## src/rtl/simd_pkg.sv

```systemverilog
// Shared constants and types for the SIMD result drain path.
package simd_pkg;

  localparam int DIM_ROW1  = 2;
  localparam int DIM_COL2  = 2;
  localparam int ACC_WIDTH = 16;
  localparam int OUT_WIDTH = 8;

  typedef enum logic {IDLE = 1'b0, STREAM = 1'b1} drain_state_t;

  // Index width; a single-element matrix still gets a 1-bit index
  function automatic int idx_w(input int n);
    return (n > 1) ? $clog2(n) : 1;
  endfunction

  localparam int IDX_W = idx_w(DIM_ROW1 * DIM_COL2);

endpackage

```

## src/rtl/acc_narrow.sv

```systemverilog
// Narrows one accumulator value to the streamed width (saturate or truncate).
module acc_narrow #(
  parameter int ACC_WIDTH = 16,
  parameter int OUT_WIDTH = 8,
  parameter bit SAT_EN    = 1'b1
) (
  input  logic [ACC_WIDTH-1:0] acc,
  output logic [OUT_WIDTH-1:0] res
);

  generate
    if (SAT_EN && (OUT_WIDTH < ACC_WIDTH)) begin : g_sat
      // Any set bit above the output range means the value does not fit
      always_comb begin
        res = acc[OUT_WIDTH-1:0];
        if (|acc[ACC_WIDTH-1:OUT_WIDTH]) res = '1;
      end
    end else begin : g_trunc
      assign res = acc[OUT_WIDTH-1:0];
    end
  endgenerate

endmodule

```

## src/rtl/simd_result_drain.sv

```systemverilog
// Snapshots the SIMD cell result vector and streams it out element by element.
module simd_result_drain
  import simd_pkg::*;
#(
  parameter int NUM_ELEM  = 4,
  parameter int ACC_WIDTH = 16,
  parameter int OUT_WIDTH = 8,
  parameter bit SAT_EN    = 1'b1,
  localparam int IW       = idx_w(NUM_ELEM)
) (
  input  logic                               clk,
  input  logic                               rst_n,
  input  logic                               capture,
  input  logic [NUM_ELEM-1:0][ACC_WIDTH-1:0] acc_in,
  input  logic                               out_ready,
  input  logic                               clear_overrun,
  output logic                               out_valid,
  output logic [OUT_WIDTH-1:0]               out_data,
  output logic [IW-1:0]                      out_idx,
  output logic                               out_last,
  output logic                               busy,
  output logic                               overrun
);

  localparam logic [IW-1:0] LAST_IDX = IW'(NUM_ELEM - 1);

  drain_state_t                       state_q, state_d;
  logic [NUM_ELEM-1:0][ACC_WIDTH-1:0] buf_q, buf_d;
  logic [IW-1:0]                      idx_q, idx_d;
  logic                               ovr_q, ovr_d;
  logic                               xfer, at_last, drop;
  logic [ACC_WIDTH-1:0]               elem;
  logic [OUT_WIDTH-1:0]               narrowed;

  // State, buffer, index and sticky overrun registers
  always_ff @(posedge clk or negedge rst_n) begin
    if (!rst_n) begin
      state_q <= IDLE;
      buf_q   <= '0;
      idx_q   <= '0;
      ovr_q   <= 1'b0;
    end else begin
      state_q <= state_d;
      buf_q   <= buf_d;
      idx_q   <= idx_d;
      ovr_q   <= ovr_d;
    end
  end

  assign xfer    = (state_q == STREAM) && out_ready;
  assign at_last = (idx_q == LAST_IDX);

  // Next state: a capture on the final transfer relatches with no bubble;
  // a capture at any other point of a stream is dropped and flagged
  always_comb begin
    state_d = state_q;
    buf_d   = buf_q;
    idx_d   = idx_q;
    drop    = 1'b0;
    case (state_q)
      IDLE: begin
        if (capture) begin
          state_d = STREAM;
          buf_d   = acc_in;
          idx_d   = '0;
        end
      end
      STREAM: begin
        if (xfer && at_last) begin
          idx_d = '0;
          if (capture) buf_d = acc_in;
          else         state_d = IDLE;
        end else begin
          if (xfer) idx_d = idx_q + IW'(1);
          drop = capture;
        end
      end
      default: state_d = IDLE;
    endcase
    // Set beats clear when both happen together
    ovr_d = ovr_q;
    if (clear_overrun) ovr_d = 1'b0;
    if (drop)          ovr_d = 1'b1;
  end

  generate
    if (NUM_ELEM > 1) begin : g_mux
      assign elem = buf_q[idx_q];
    end else begin : g_single
      assign elem = buf_q[0];
    end
  endgenerate

  acc_narrow #(
    .ACC_WIDTH(ACC_WIDTH),
    .OUT_WIDTH(OUT_WIDTH),
    .SAT_EN   (SAT_EN)
  ) u_narrow (
    .acc(elem),
    .res(narrowed)
  );

  assign out_valid = (state_q == STREAM);
  assign busy      = out_valid;
  assign out_data  = out_valid ? narrowed : '0;
  assign out_idx   = out_valid ? idx_q : '0;
  assign out_last  = out_valid && at_last;
  assign overrun   = ovr_q;

endmodule

```

## config.mk

```make
export PLATFORM = ihp-sg13g2
export DESIGN_NAME = simd_result_drain
export DESIGN_NICKNAME = d
export VERILOG_FILES = /design/src/rtl/simd_pkg.sv /design/src/rtl/acc_narrow.sv /design/src/rtl/simd_result_drain.sv
export SDC_FILE = /design/constraint.sdc
export NUM_CORES = 1
export LEC_CHECK = 0
export ABC_AREA = 1
export ABC_CLOCK_PERIOD_IN_PS = 1100
export BUFFER_PORTS_ARGS = -buffer_cell sg13g2_buf_2
export CAP_MARGIN = 20
export CELL_PAD_IN_SITES_DETAIL_PLACEMENT = 1
export CELL_PAD_IN_SITES_GLOBAL_PLACEMENT = 1
export CORE_MARGIN = 25
export CORE_UTILIZATION = 40
export DETAILED_ROUTE_END_ITERATION = 16
export PLACE_DENSITY = 0.86
export SLEW_MARGIN = 0
export SYNTH_ARGS = -nofsm -noshare
export SYNTH_HDL_FRONTEND = slang
export SYNTH_SLANG_ARGS = --single-unit
```

## constraint.sdc

```tcl
create_clock -name clk -period 1.1 [get_ports clk]
set_clock_uncertainty 0.05 [all_clocks]
set_input_delay 0.11 -clock clk [delete_from_list [all_inputs] [get_ports clk]]
set_output_delay 0.11 -clock clk [all_outputs]
set_load 0.02 [all_outputs]
```

==> key figures, run 1 <==
Timing
  – Final setup vio count: 74
  – TNS Setup: -10300 ps
  – Max-fanout violation count: 1
  – Fin. Hold Viols: 0
  – Worst Hold Margin: 250 ps
  – Crit share post-route: 139%
  – Fmax: 0.656 GHz
  – Final WS setup: -425 ps
  – Minimum clock period: 1530 ps
  – Pins Over Slew Limit: 0
  – Least-Margin Pin Slew: 239 ps
  – RSZ-0062 raised after global routing: true
  – Slew HR: 90.4%

Power
  – Combinational share of power: 34.8%
  – Leakage power: 329 nW
  – Net switching power: 2.79 mW
  – Peak supply drop: 32600 uV
  – Clock share of power: 16.6%
  – Switching Share: 24.5%
  – Internal power: 8.57 mW
  – Flop pwr share: 48.5%
  – P per Cell Area: 1290 nW/um^2

Detailed routing
  – Vias: 2639
  – Detail Route Antenna Nets: 0
  – Routed wire length: 15600 um
  – Vias/cell: 5.61
  – DR WL/cell: 33.2 um
  – Pre-antenna DRT Iters: 4
  – Violation count after the first detailed-route iteration: 120
  – Drt drc: 0

Clocking
  – Bufs on Longest Clock Path: 2
  – H-tree levels: 4
  – CTS root buf: buf_4
  – Clk slew on worst S/H paths: 30 ps
  – CTS Buf Count: 17
  – TritonCTS clock tree: built
  – Clock Latency Late Sink: 340 ps
  – CTS sink cnt: 68

Setup path
  – CP max-delay cell: dfrbpq_2
  – Reg2Reg Setup Slack: -150 ps
  – Worst Reg-to-Reg Cells: 11
  – Worst EP arrival: 1370 ps
  – CP Buf/Inv Count: 3
  – Worst reg2reg endpoint: buf_q[36]
  – Max FO, Critical Path: 8
  – Setup crit end kind: output port
  – CP Cell Sequence: buf_1 > nor2_1 > nor2b_1 > nand2_2 > nand3_1 > nand2_2 > buf_8 > nor2b_2 > nor2b_1 > buf_2
  – Worst path required time: 940 ps
  – Setup CP Type: register to output port
  – Critical path's largest stage delay: 210 ps
  – Worst R2R Start: idx_q[0]
  – CP startpoint kind: register
  – Largest delay contributor family on the critical path: simple AND/OR/NAND/NOR gates

Die
  – TAP cells: 0
  – Io pins: 83
  – Rows: 30
  – Core Area: 13300 sq um
  – Die footprint: 28200 sq um
  – Die Y: 168 um
  – Chip Width: 168 um
  – Initial Util: 41.9%

GRT
  – GR Util Metal2: 20.2%
  – GR Util Metal3: 10.4%
  – Metal4 usage: 0%
  – Number of global-route vias before repair: 2929
  – Grt ovf: 0
  – First-pass GRT wire length: 22600 um
  – Largest net degree at the start of global routing: 17
  – Initial antenna violation count: 0
  – Gr busiest metal: Metal2
  – Total GRT Usage: 7.35%

Yosys
  – Mapped Cells: 249
  – Ys Warns: 1
  – Most common cell in the netlist: dfrbpq_1
  – Syn Nets: 318
  – Sequential share of the synthesized area: 59.9%
  – Register bit count reported by yosys: 68
  – Area contributors post-synth: dfrbpq_1, mux2_1, nor2_1
  – Yosys top cell area share: 59.9%
  – Syn_area_per_cell: 22.3 sq um
  – Synthesized area: 5560 sq um
  – Synth unique cells: 20
  – Main flop type after synthesis: dfrbpq_1
  – Synth top cells by count: dfrbpq_1, mux2_1, nor2_1, nor2b_1, nor3_1
  – Yosys top cell by area: dfrbpq_1

Flow run
  – Max cap viols: 0

Hold path
  – Worst min path class: register to register
  – WHS Path Cells: 2
  – Hold EP: buf_q[26]
  – Hold Path Origin: buf_q[26]

Final layout
  – Nets: 529
  – Final core occ: 66.4%
  – Antenna fix cells: 0
  – Design Area, Final: 8830 sq um
  – Layout cell share with drive strength beyond 1: 34.5%
  – Area Growth Syn to Fin: 58.6%

Outcome
  – Status: finished with violations
  – Violated checks: fanout limit, setup timing

Placed design
  – GP Congestion: 0.542
  – Buffers on Ports: 82
  – DP Wirelength: 9990 um
  – Dpl cell area: 6520 sq um
## cells in the final DEF, fill, tap and decap left out, types with 12 or more instances in the layout
cell and count:
buf_2 87, dlygate4sd3_1 68, dfrbpq_1 65, mux2_1 62, buf_8 37, nor2_1 25
buf_1 18, inv_1 17, nor2b_1 13, nor3_1 12
## per-layer routing
metal,wire length [um],vias to the layer above
Metal4,202,0
Metal2,9390,1255
Metal3,5990,29
Metal1,-,1355
Metal5,0,-
## per-stage QoR
stage	power [mW]	worst slack [ps]	instances
final	11.4	-425	470
after global routing	11.9	-550	470
after CTS	10.8	-407	469
after detailed placement	8.26	-169	355
after global placement	8.11	-77.5	355
after floorplan	7.29	75.3	249
## layout make-up
class	instances	area (sq um)
Clock buffer	17	392
Fill cell	742	4460
Sequential cell	68	3340
Inverter	10	67.1
Multi-Input combinational cell	159	2050
Timing Repair Buffer	204	2920
Clock inverter	12	65.3
## worst register-to-register path: stages (launching register included)
cell	delay (ps)
dfrbpq_2	220
buf_8	90
nand2_2	60
inv_4	50
buf_8	70
a21oi_2	50
inv_2	50
nand2_2	90
buf_8	110
buf_16	80
buf_16	80
mux2_1	140
## logic make-up (layout without fill, tap and decap cells)
logic type	after synthesis	count (layout)	share of synthesized area, %
AND/OR/NAND/NOR	83	83	12.3
multiplexers	62	62	20.2
AO/OA/AOI/OAI	14	14	3.10
buffers and inverters	22	243	4.50
flip-flops	68	68	59.9
## how the worst max path moves through the flow
stage	startpoint	to	slack, ps	cells after the start
4_1_cts	idx_q[0]	out_data[6]	-410	10
3_5_place_dp	idx_q[0]	out_data[5]	-170	10
6_report	idx_q[0]	out_data[5]	-430	10
5_1_grt	idx_q[0]	out_data[3]	-550	10
3_3_place_gp	idx_q[0]	out_data[0]	-80	10
2_1_floorplan	idx_q[0]	buf_q[12]	80	9
## state kept, by name, indices dropped and copies added (netlist names)
register,count
buf_q,64
busy,1
overrun,1
idx_q,2
## timing repair
item,CTS,global route
hold buffers,68,0
endpoints found under the hold margin,69,0
resized for setup,45,31
pin swaps,2,2
endpoints found under the setup margin,71,75
setup buffers,18,6
## power by group through the flow
stage / logic [mW] / clock network, mW / registers (mW)
finish: 3.96 / 1.89 / 5.52
global route: 4.25 / 2.00 / 5.63
CTS: 3.49 / 1.88 / 5.47
detailed placement: 2.76 / 0 / 5.50
global placement: 2.66 / 0 / 5.45
floorplan: 1.97 / 0 / 5.32
No activity file was read; power rests on OpenSTA's default activity.
==> inputs of run 2 (changes only) <==
Settings changed: PLACE_DENSITY 0.86 to default, PLACE_DENSITY_LB_ADDON from default to 0.3.
==> run 2 against run 1 <==
  * The flow still finishes with violations (fanout limit, setup timing)
  * Critical path type unchanged
  * Critical endpoint is now out_data[4]
  * Clock-buffer cell count unchanged
  * Sequential share of layout area increased by 1.2 points
  * Critical path depth unchanged
  * Fmax increased by 3.4%
  * Register-to-register slack improved by 160 ps
  * Worst setup slack improved by 50 ps
  * Global-route usage decreased by 1.2 points
  * Die area unchanged
  * Via count decreased by 7.1%
  * Wire length decreased by 17%
==> key figures, run 2 (same netlist as run 1, synthesis figures left out) <==
Final layout
  – Layout cell share with drive strength beyond 1: 33.3% (-1.1 points)
  – Max reg flops: 64 (unchanged)
  – Antenna fix cells: 0 (unchanged)
  – Most flop-heavy register: buf_q
  – Final core occ: 64.3% (-2.1 points)
  – Largest registers: buf_q: 64 flops, idx_q: 2 flops
  – Most common cell after layout, fill and taps aside: buf_2
  – Area Growth Syn to Fin: 53.6%
  – Nets: 518 (-2.1%)
  – Commonest non-fill, non-tap cells in the layout: buf_2, dlygate4sd3_1, dfrbpq_1

GRT
  – First-pass GRT wire length: 19300 um (-14%)
  – Number of global-route vias before repair: 2795 (-4.6%)
  – Largest net degree at the start of global routing: 17 (unchanged)
  – Grt ovf: 0 (unchanged)
  – Initial antenna violation count: 0 (unchanged)
  – Total GRT Usage: 6.16% (-1.2 points)

Power
  – Flop pwr share: 50.6% (+2.1 points)
  – Internal power: 8.27 mW (-3.5%)
  – Peak supply drop: 34700 uV (+6.2%)
  – P per Cell Area: 1260 nW/um^2 (-2.1%)
  – Leakage power: 339 nW (+3.2%)
  – Clock share of power: 17.1% (+0.5 points)
  – Final Power: 10.8 mW (-5.2%)
  – Combinational share of power: 32.3% (-2.5 points)
  – Net switching power: 2.50 mW (-10%)
  – Switching Share: 23.2% (-1.4 points)

Clocking
  – CTS sink cnt: 68 (unchanged)
  – Clock Latency Late Sink: 330 ps (about the same)
  – Clk slew on worst S/H paths: 30 ps (about the same)
  – CTS Buf Count: 17 (unchanged)
  – H-tree levels: 4 (unchanged)
  – TritonCTS clock tree: built
  – CTS root buf: buf_4
  – Bufs on Longest Clock Path: 2 (unchanged)

Outcome
  – Status: finished with violations
  – Violated checks: fanout limit, setup timing

Placed design
  – GP Congestion: 0.529 (-2.3%)
  – DP Worst Slack: -118 ps (+51.0 ps)
  – DP Wirelength: 9270 um (-7.2%)
  – Buffers on Ports: 82 (unchanged)

Timing
  – Slew HR: 91.7% (+1.2 points)
  – Least-Margin Pin Slew: 209 ps (-30.1 ps)
  – Fmax: 0.678 GHz (+3.4%)
  – Fin. Hold Viols: 0 (unchanged)
  – Minimum clock period: 1480 ps (-50.4 ps)
  – Final WS setup: -375 ps (+50.4 ps)
  – RSZ-0062 raised after global routing: true
  – Max-fanout violation count: 1 (unchanged)
  – TNS Setup: -2900 ps (+7410 ps)
  – Pins Over Slew Limit: 0 (unchanged)
  – Final setup vio count: 8 (-89%)
  – Crit share post-route: 134% (-4.6 points)

Die
  – TAP cells: 0 (unchanged)
  – Die Y: 168 um (unchanged)
  – Initial Util: 41.9% (unchanged)
  – Chip Width: 168 um (unchanged)
  – Rows: 30 (unchanged)
  – Core Area: 13300 sq um (unchanged)
  – Die footprint: 28200 sq um (unchanged)
  – Io pins: 83 (unchanged)

Hold path
  – Hold Path Origin: buf_q[26]
  – Hold EP: buf_q[26]
  – Worst min path class: register to register
  – WHS Path Cells: 2 (unchanged)

Setup path
  – Setup CP Type: register to output port
  – CP Buf/Inv Count: 3 (unchanged)
  – Critical path origin: idx_q[0]
  – Largest delay contributor family on the critical path: simple AND/OR/NAND/NOR gates
  – Setup crit end kind: output port
  – CP Cell Sequence: buf_8 > nand2_1 > nor2_1 > nand3_1 > nand3_1 > nand2_1 > buf_8 > nor2b_1 > nor2b_1 > buf_2
  – CP max-delay cell: dfrbpq_2
  – Worst R2R Start: idx_q[0]
  – Max FO, Critical Path: 8 (unchanged)
  – Worst EP arrival: 1320 ps (-50 ps)
  – CP startpoint kind: register
  – Worst reg2reg endpoint: buf_q[27]
  – Critical path's largest stage delay: 240 ps (+30 ps)
  – Worst path required time: 940 ps (about the same)
  – Reg2Reg Setup Slack: 10 ps (+160 ps)
  – Worst Reg-to-Reg Cells: 8 (-3)

Flow run
  – Max cap viols: 0 (unchanged)

Detailed routing
  – Pre-antenna DRT Iters: 5 (+1)
  – Detail Route Antenna Nets: 0 (unchanged)
  – Routed wire length: 13000 um (-17%)
  – Vias: 2451 (-7.1%)
  – Drt drc: 0 (unchanged)
  – Vias/cell: 5.34 (-4.9%)
  – Violation count after the first detailed-route iteration: 74 (-38%)
  – DR WL/cell: 28.3 um (-15%)
## run 2: cell count changes in the layout (fill, tap and decap cells not counted), moves of 2 or more
| cell | previous run | this run |
|---|---|---|
| buf_2 | 87 | 91 |
| buf_4 | 3 | 5 |
| buf_1 | 18 | 10 |
| nor3_2 | 0 | 3 |
| nand2_1 | 6 | 9 |
| nor2b_1 | 13 | 16 |
| nor2b_2 | 6 | 3 |
| nand2_2 | 6 | 3 |
| buf_8 | 37 | 31 |
| buf_16 | 8 | 5 |
| nor3_1 | 12 | 9 |
## run 2: worst reg2reg max path: cells and delay by family (launching register included)
| kind | cells | stage delay [ps] |
|---|---|---|
| buffers and inverters | 4 | 310 |
| multiplexers | 1 | 140 |
| AO/OA/AOI/OAI | 1 | 60 |
| flip-flops | 1 | 240 |
| AND/OR/NAND/NOR | 2 | 180 |
## run 2: per-layer routing
metal / GRT usage (%) / up-vias / wire, um
Metal1: - / 1320 / -
Metal2: 15.5 / 1115 / 7230
Metal3: 9.78 / 14 / 5650
Metal4: 0 / 2 / 89
Metal5: 0 / - / 6
## run 2: how the worst max path moves through the flow
stage                  endpoint  slack [ps]  cells after the start
floorplan             buf_q[12]          80                      9
global placement    out_data[0]         -70                     10
detailed placement  out_data[7]        -120                     10
CTS                 out_data[7]        -390                     10
global route        out_data[3]        -470                     10
finish              out_data[4]        -380                     10
## run 2: area by class of cell
type | count | area, sq um
multi-input cells | 159 | 2040
inverters | 10 | 65.3
clock buffers | 17 | 392
repair buffers | 193 | 2650
clock inverters | 12 | 65.3
fillers | 764 | 4740
flip-flops and latches | 68 | 3340
## run 2: power by group through the flow
stage | Sequential (mW) | Combinational, mW | Clock (mW)
final | 5.45 | 3.48 | 1.84
after global routing | 5.56 | 3.76 | 1.98
after CTS | 5.47 | 3.12 | 1.86
after detailed placement | 5.49 | 2.86 | 0
after global placement | 5.46 | 2.80 | 0
after floorplan | 5.32 | 1.97 | 0
## run 2: what timing repair did
item | in CTS | in global routing
setup buffers | 2 | 8
gates resized for setup | 12 | 26
setup endpoints to repair | 59 | 59
pin swaps | 0 | 1
hold endpoints to repair | 70 | 0
hold buffers | 68 | 0
## run 2: per-stage QoR
stage / cells / hold slack (ps) / cell area (sq um)
floorplan: 249 / 157 / 5560
global placement: 352 / 231 / 6590
detailed placement: 352 / 235 / 6590
CTS: 451 / 244 / 8220
global route: 459 / 255 / 8540
finish: 459 / 239 / 8540
==> inputs of run 3 (changes only) <==
Settings changed: REMOVE_ABC_BUFFERS from default to 1, SLEW_MARGIN 0 to 20.
==> run 3 against run 2 <==
  * The run still ends with fanout limit, setup timing unresolved
  * Total power down 0.75%
  * Fmax up 2.7%
  * Non-clock buffer count grew 10
  * Clock-buffer cell count stayed put
  * Combinational power shrank 3%
  * Design area decreased by 0.68%
  * Highest routed layer is now Metal4
==> key figures, run 3 (same netlist as run 1, synthesis figures left out) <==
Power
  – Clock share of power: 17.1% (about the same)
  – P per Cell Area: 1260 nW/um^2 (about the same)
  – Switching Share: 23.4% (+0.21 points)
  – Internal power: 8.19 mW (-1.0%)
  – Leakage power: 341 nW (+0.37%)
  – Flop pwr share: 51.2% (+0.6 points)
  – Net switching power: 2.50 mW (+0.14%)
  – Peak supply drop: 13300 uV (-62%)
  – Combinational share of power: 31.7% (-0.6 points)

Timing
  – Pins Over Slew Limit: 0 (unchanged)
  – Least-Margin Pin Slew: 232 ps (+22.6 ps)
  – Crit share post-route: 131% (-3.5 points)
  – Fin. Hold Viols: 0 (unchanged)
  – Worst Hold Margin: 244 ps (+4.40 ps)
  – Fmax: 0.696 GHz (+2.7%)
  – Max-fanout violation count: 1 (unchanged)
  – Minimum clock period: 1440 ps (-38.7 ps)
  – Final WS setup: -336 ps (+38.7 ps)
  – Slew HR: 90.8% (-0.90 points)
  – RSZ-0062 raised after global routing: true
  – Final setup vio count: 71 (+63)

Setup path
  – CP startpoint kind: register
  – Worst path required time: 940 ps (about the same)
  – Setup CP Type: register to output port
  – Setup crit end kind: output port
  – Worst EP arrival: 1280 ps (-40 ps)
  – CP Cell Sequence: buf_8 > nand2b_1 > nor2_1 > nand3_1 > nand3_1 > nand2_2 > buf_8 > nor2b_1 > nor2b_1 > buf_2
  – Max FO, Critical Path: 8 (unchanged)
  – Critical path's largest stage delay: 210 ps (-30 ps)
  – Reg2Reg Setup Slack: -60 ps (-70 ps)
  – CP max-delay cell: dfrbpq_2

GRT
  – Total GRT Usage: 6.49% (+0.33 points)
  – Largest net degree at the start of global routing: 17 (unchanged)
  – First-pass GRT wire length: 20300 um (+5.3%)
  – Number of global-route vias before repair: 2857 (+2.2%)
  – Initial antenna violation count: 0 (unchanged)
  – Grt ovf: 0 (unchanged)

Final layout
  – Area Growth Syn to Fin: 52.5%
  – Final core occ: 63.9% (-0.44 points)
  – Nets: 528 (+1.9%)
  – Max reg flops: 64 (unchanged)
  – Largest registers: buf_q: 64 flops, idx_q: 2 flops
  – Design Area, Final: 8490 sq um (-0.68%)
  – Most common cell after layout, fill and taps aside: buf_2
  – Most flop-heavy register: buf_q
  – Commonest non-fill, non-tap cells in the layout: buf_2, dlygate4sd3_1, dfrbpq_1
  – Layout cell share with drive strength beyond 1: 32.0% (-1.4 points)
  – Antenna fix cells: 0 (unchanged)

Clocking
  – CTS Buf Count: 17 (unchanged)
  – TritonCTS clock tree: built
  – Clock Latency Late Sink: 330 ps (about the same)
  – CTS sink cnt: 68 (unchanged)
  – CTS root buf: buf_4
  – Bufs on Longest Clock Path: 2 (unchanged)
  – Clk slew on worst S/H paths: 30 ps (about the same)
  – H-tree levels: 4 (unchanged)

Detailed routing
  – Vias/cell: 5.27 (-1.4%)
  – Metal3 wire length: 5820 um (+3.0%)
  – Pre-antenna DRT Iters: 4 (-1)
  – Detail Route Antenna Nets: 0 (unchanged)
  – Violation count after the first detailed-route iteration: 66 (-11%)
  – Wire length on Metal2: 7420 um (+2.6%)
  – Drt drc: 0 (unchanged)
  – Vias: 2470 (+0.78%)
  – Routed wire length: 13300 um (+2.8%)
  – Metal4 wire len: 107 um (+20%)
  – DR WL/cell: 28.5 um (+0.65%)

Hold path
  – Worst min path class: register to register

Die
  – Initial Util: 41.9% (unchanged)
  – Die footprint: 28200 sq um (unchanged)
  – Die Y: 168 um (unchanged)
  – Chip Width: 168 um (unchanged)
  – Core Area: 13300 sq um (unchanged)
  – Io pins: 83 (unchanged)
  – Rows: 30 (unchanged)
  – TAP cells: 0 (unchanged)

Flow run
  – Max cap viols: 0 (unchanged)

Outcome
  – Violated checks: fanout limit, setup timing
  – Status: finished with violations

Placed design
  – DP Worst Slack: -98.3 ps (+20.0 ps)
  – Buffers on Ports: 82 (unchanged)
  – Dpl cell area: 6540 sq um (-0.77%)
  – GP Congestion: 0.534 (+0.85%)
  – DP Wirelength: 9610 um (+3.7%)
[run 3: worst paths after layout]
| kind | start | to | cells after the start |
|---|---|---|---|
| worst max-delay path | idx_q[0] | out_data[4] | 10 |
| worst min-delay path | buf_q[30] | buf_q[30] | 2 |
| worst max register to register | idx_q[0] | buf_q[20] | 9 |
| worst min register to register | buf_q[30] | buf_q[30] | 2 |
| max in group asynchronous | rst_n | buf_q[31] | 5 |
| min in group asynchronous | rst_n | buf_q[32] | 2 |
[run 3: critical path: cells and delay by family, from the launching register on]
family	cells	cell delay, ps
simple gates	7	460
buf+inv	3	290
flops	1	210
[run 3: layout make-up]
type / instances / area (sq um)
Fill cell: 762 / 4800
Clock buffer: 17 / 392
Timing Repair Buffer: 203 / 2570
Clock inverter: 12 / 65.3
Inverter: 10 / 67.1
Sequential cell: 68 / 3330
Multi-Input combinational cell: 159 / 2050
[run 3: power groups by stage]
| stage | registers, mW | logic [mW] | clock network (mW) |
|---|---|---|---|
| after floorplan | 5.38 | 1.81 | 0 |
| after global placement | 5.45 | 2.73 | 0 |
| after detailed placement | 5.48 | 2.79 | 0 |
| after CTS | 5.47 | 3.17 | 1.88 |
| after global routing | 5.59 | 3.71 | 1.97 |
| final | 5.47 | 3.39 | 1.83 |
[run 3: timing repair]
item                                    CTS  global route
gates cloned                              0             0
hold buffers                             68             0
setup buffers                             1             9
endpoints found under the setup margin   62            66
endpoints found under the hold margin    70             0
gates resized for setup                  23            26
pin swaps                                 2             0
[run 3: per-stage QoR]
stage	std cells	TNS (ps)	power, mW
after CTS	460	-3500	10.5
after global routing	469	-10460	11.3
after global placement	361	-254	8.19
after detailed placement	362	-578	8.27
after floorplan	237	-42950	7.19
final	469	-5200	10.7
[run 3: metal layers]
| layer | GRT usage [%] | part of all wire (%) | vias to the layer above |
|---|---|---|---|
| Metal1 | - | - | 1345 |
| Metal2 | 16.2 | 56 | 1108 |
| Metal3 | 10.4 | 44 | 17 |
| Metal4 | 0 | 0.80 | 0 |
| Metal5 | 0 | 0 | - |
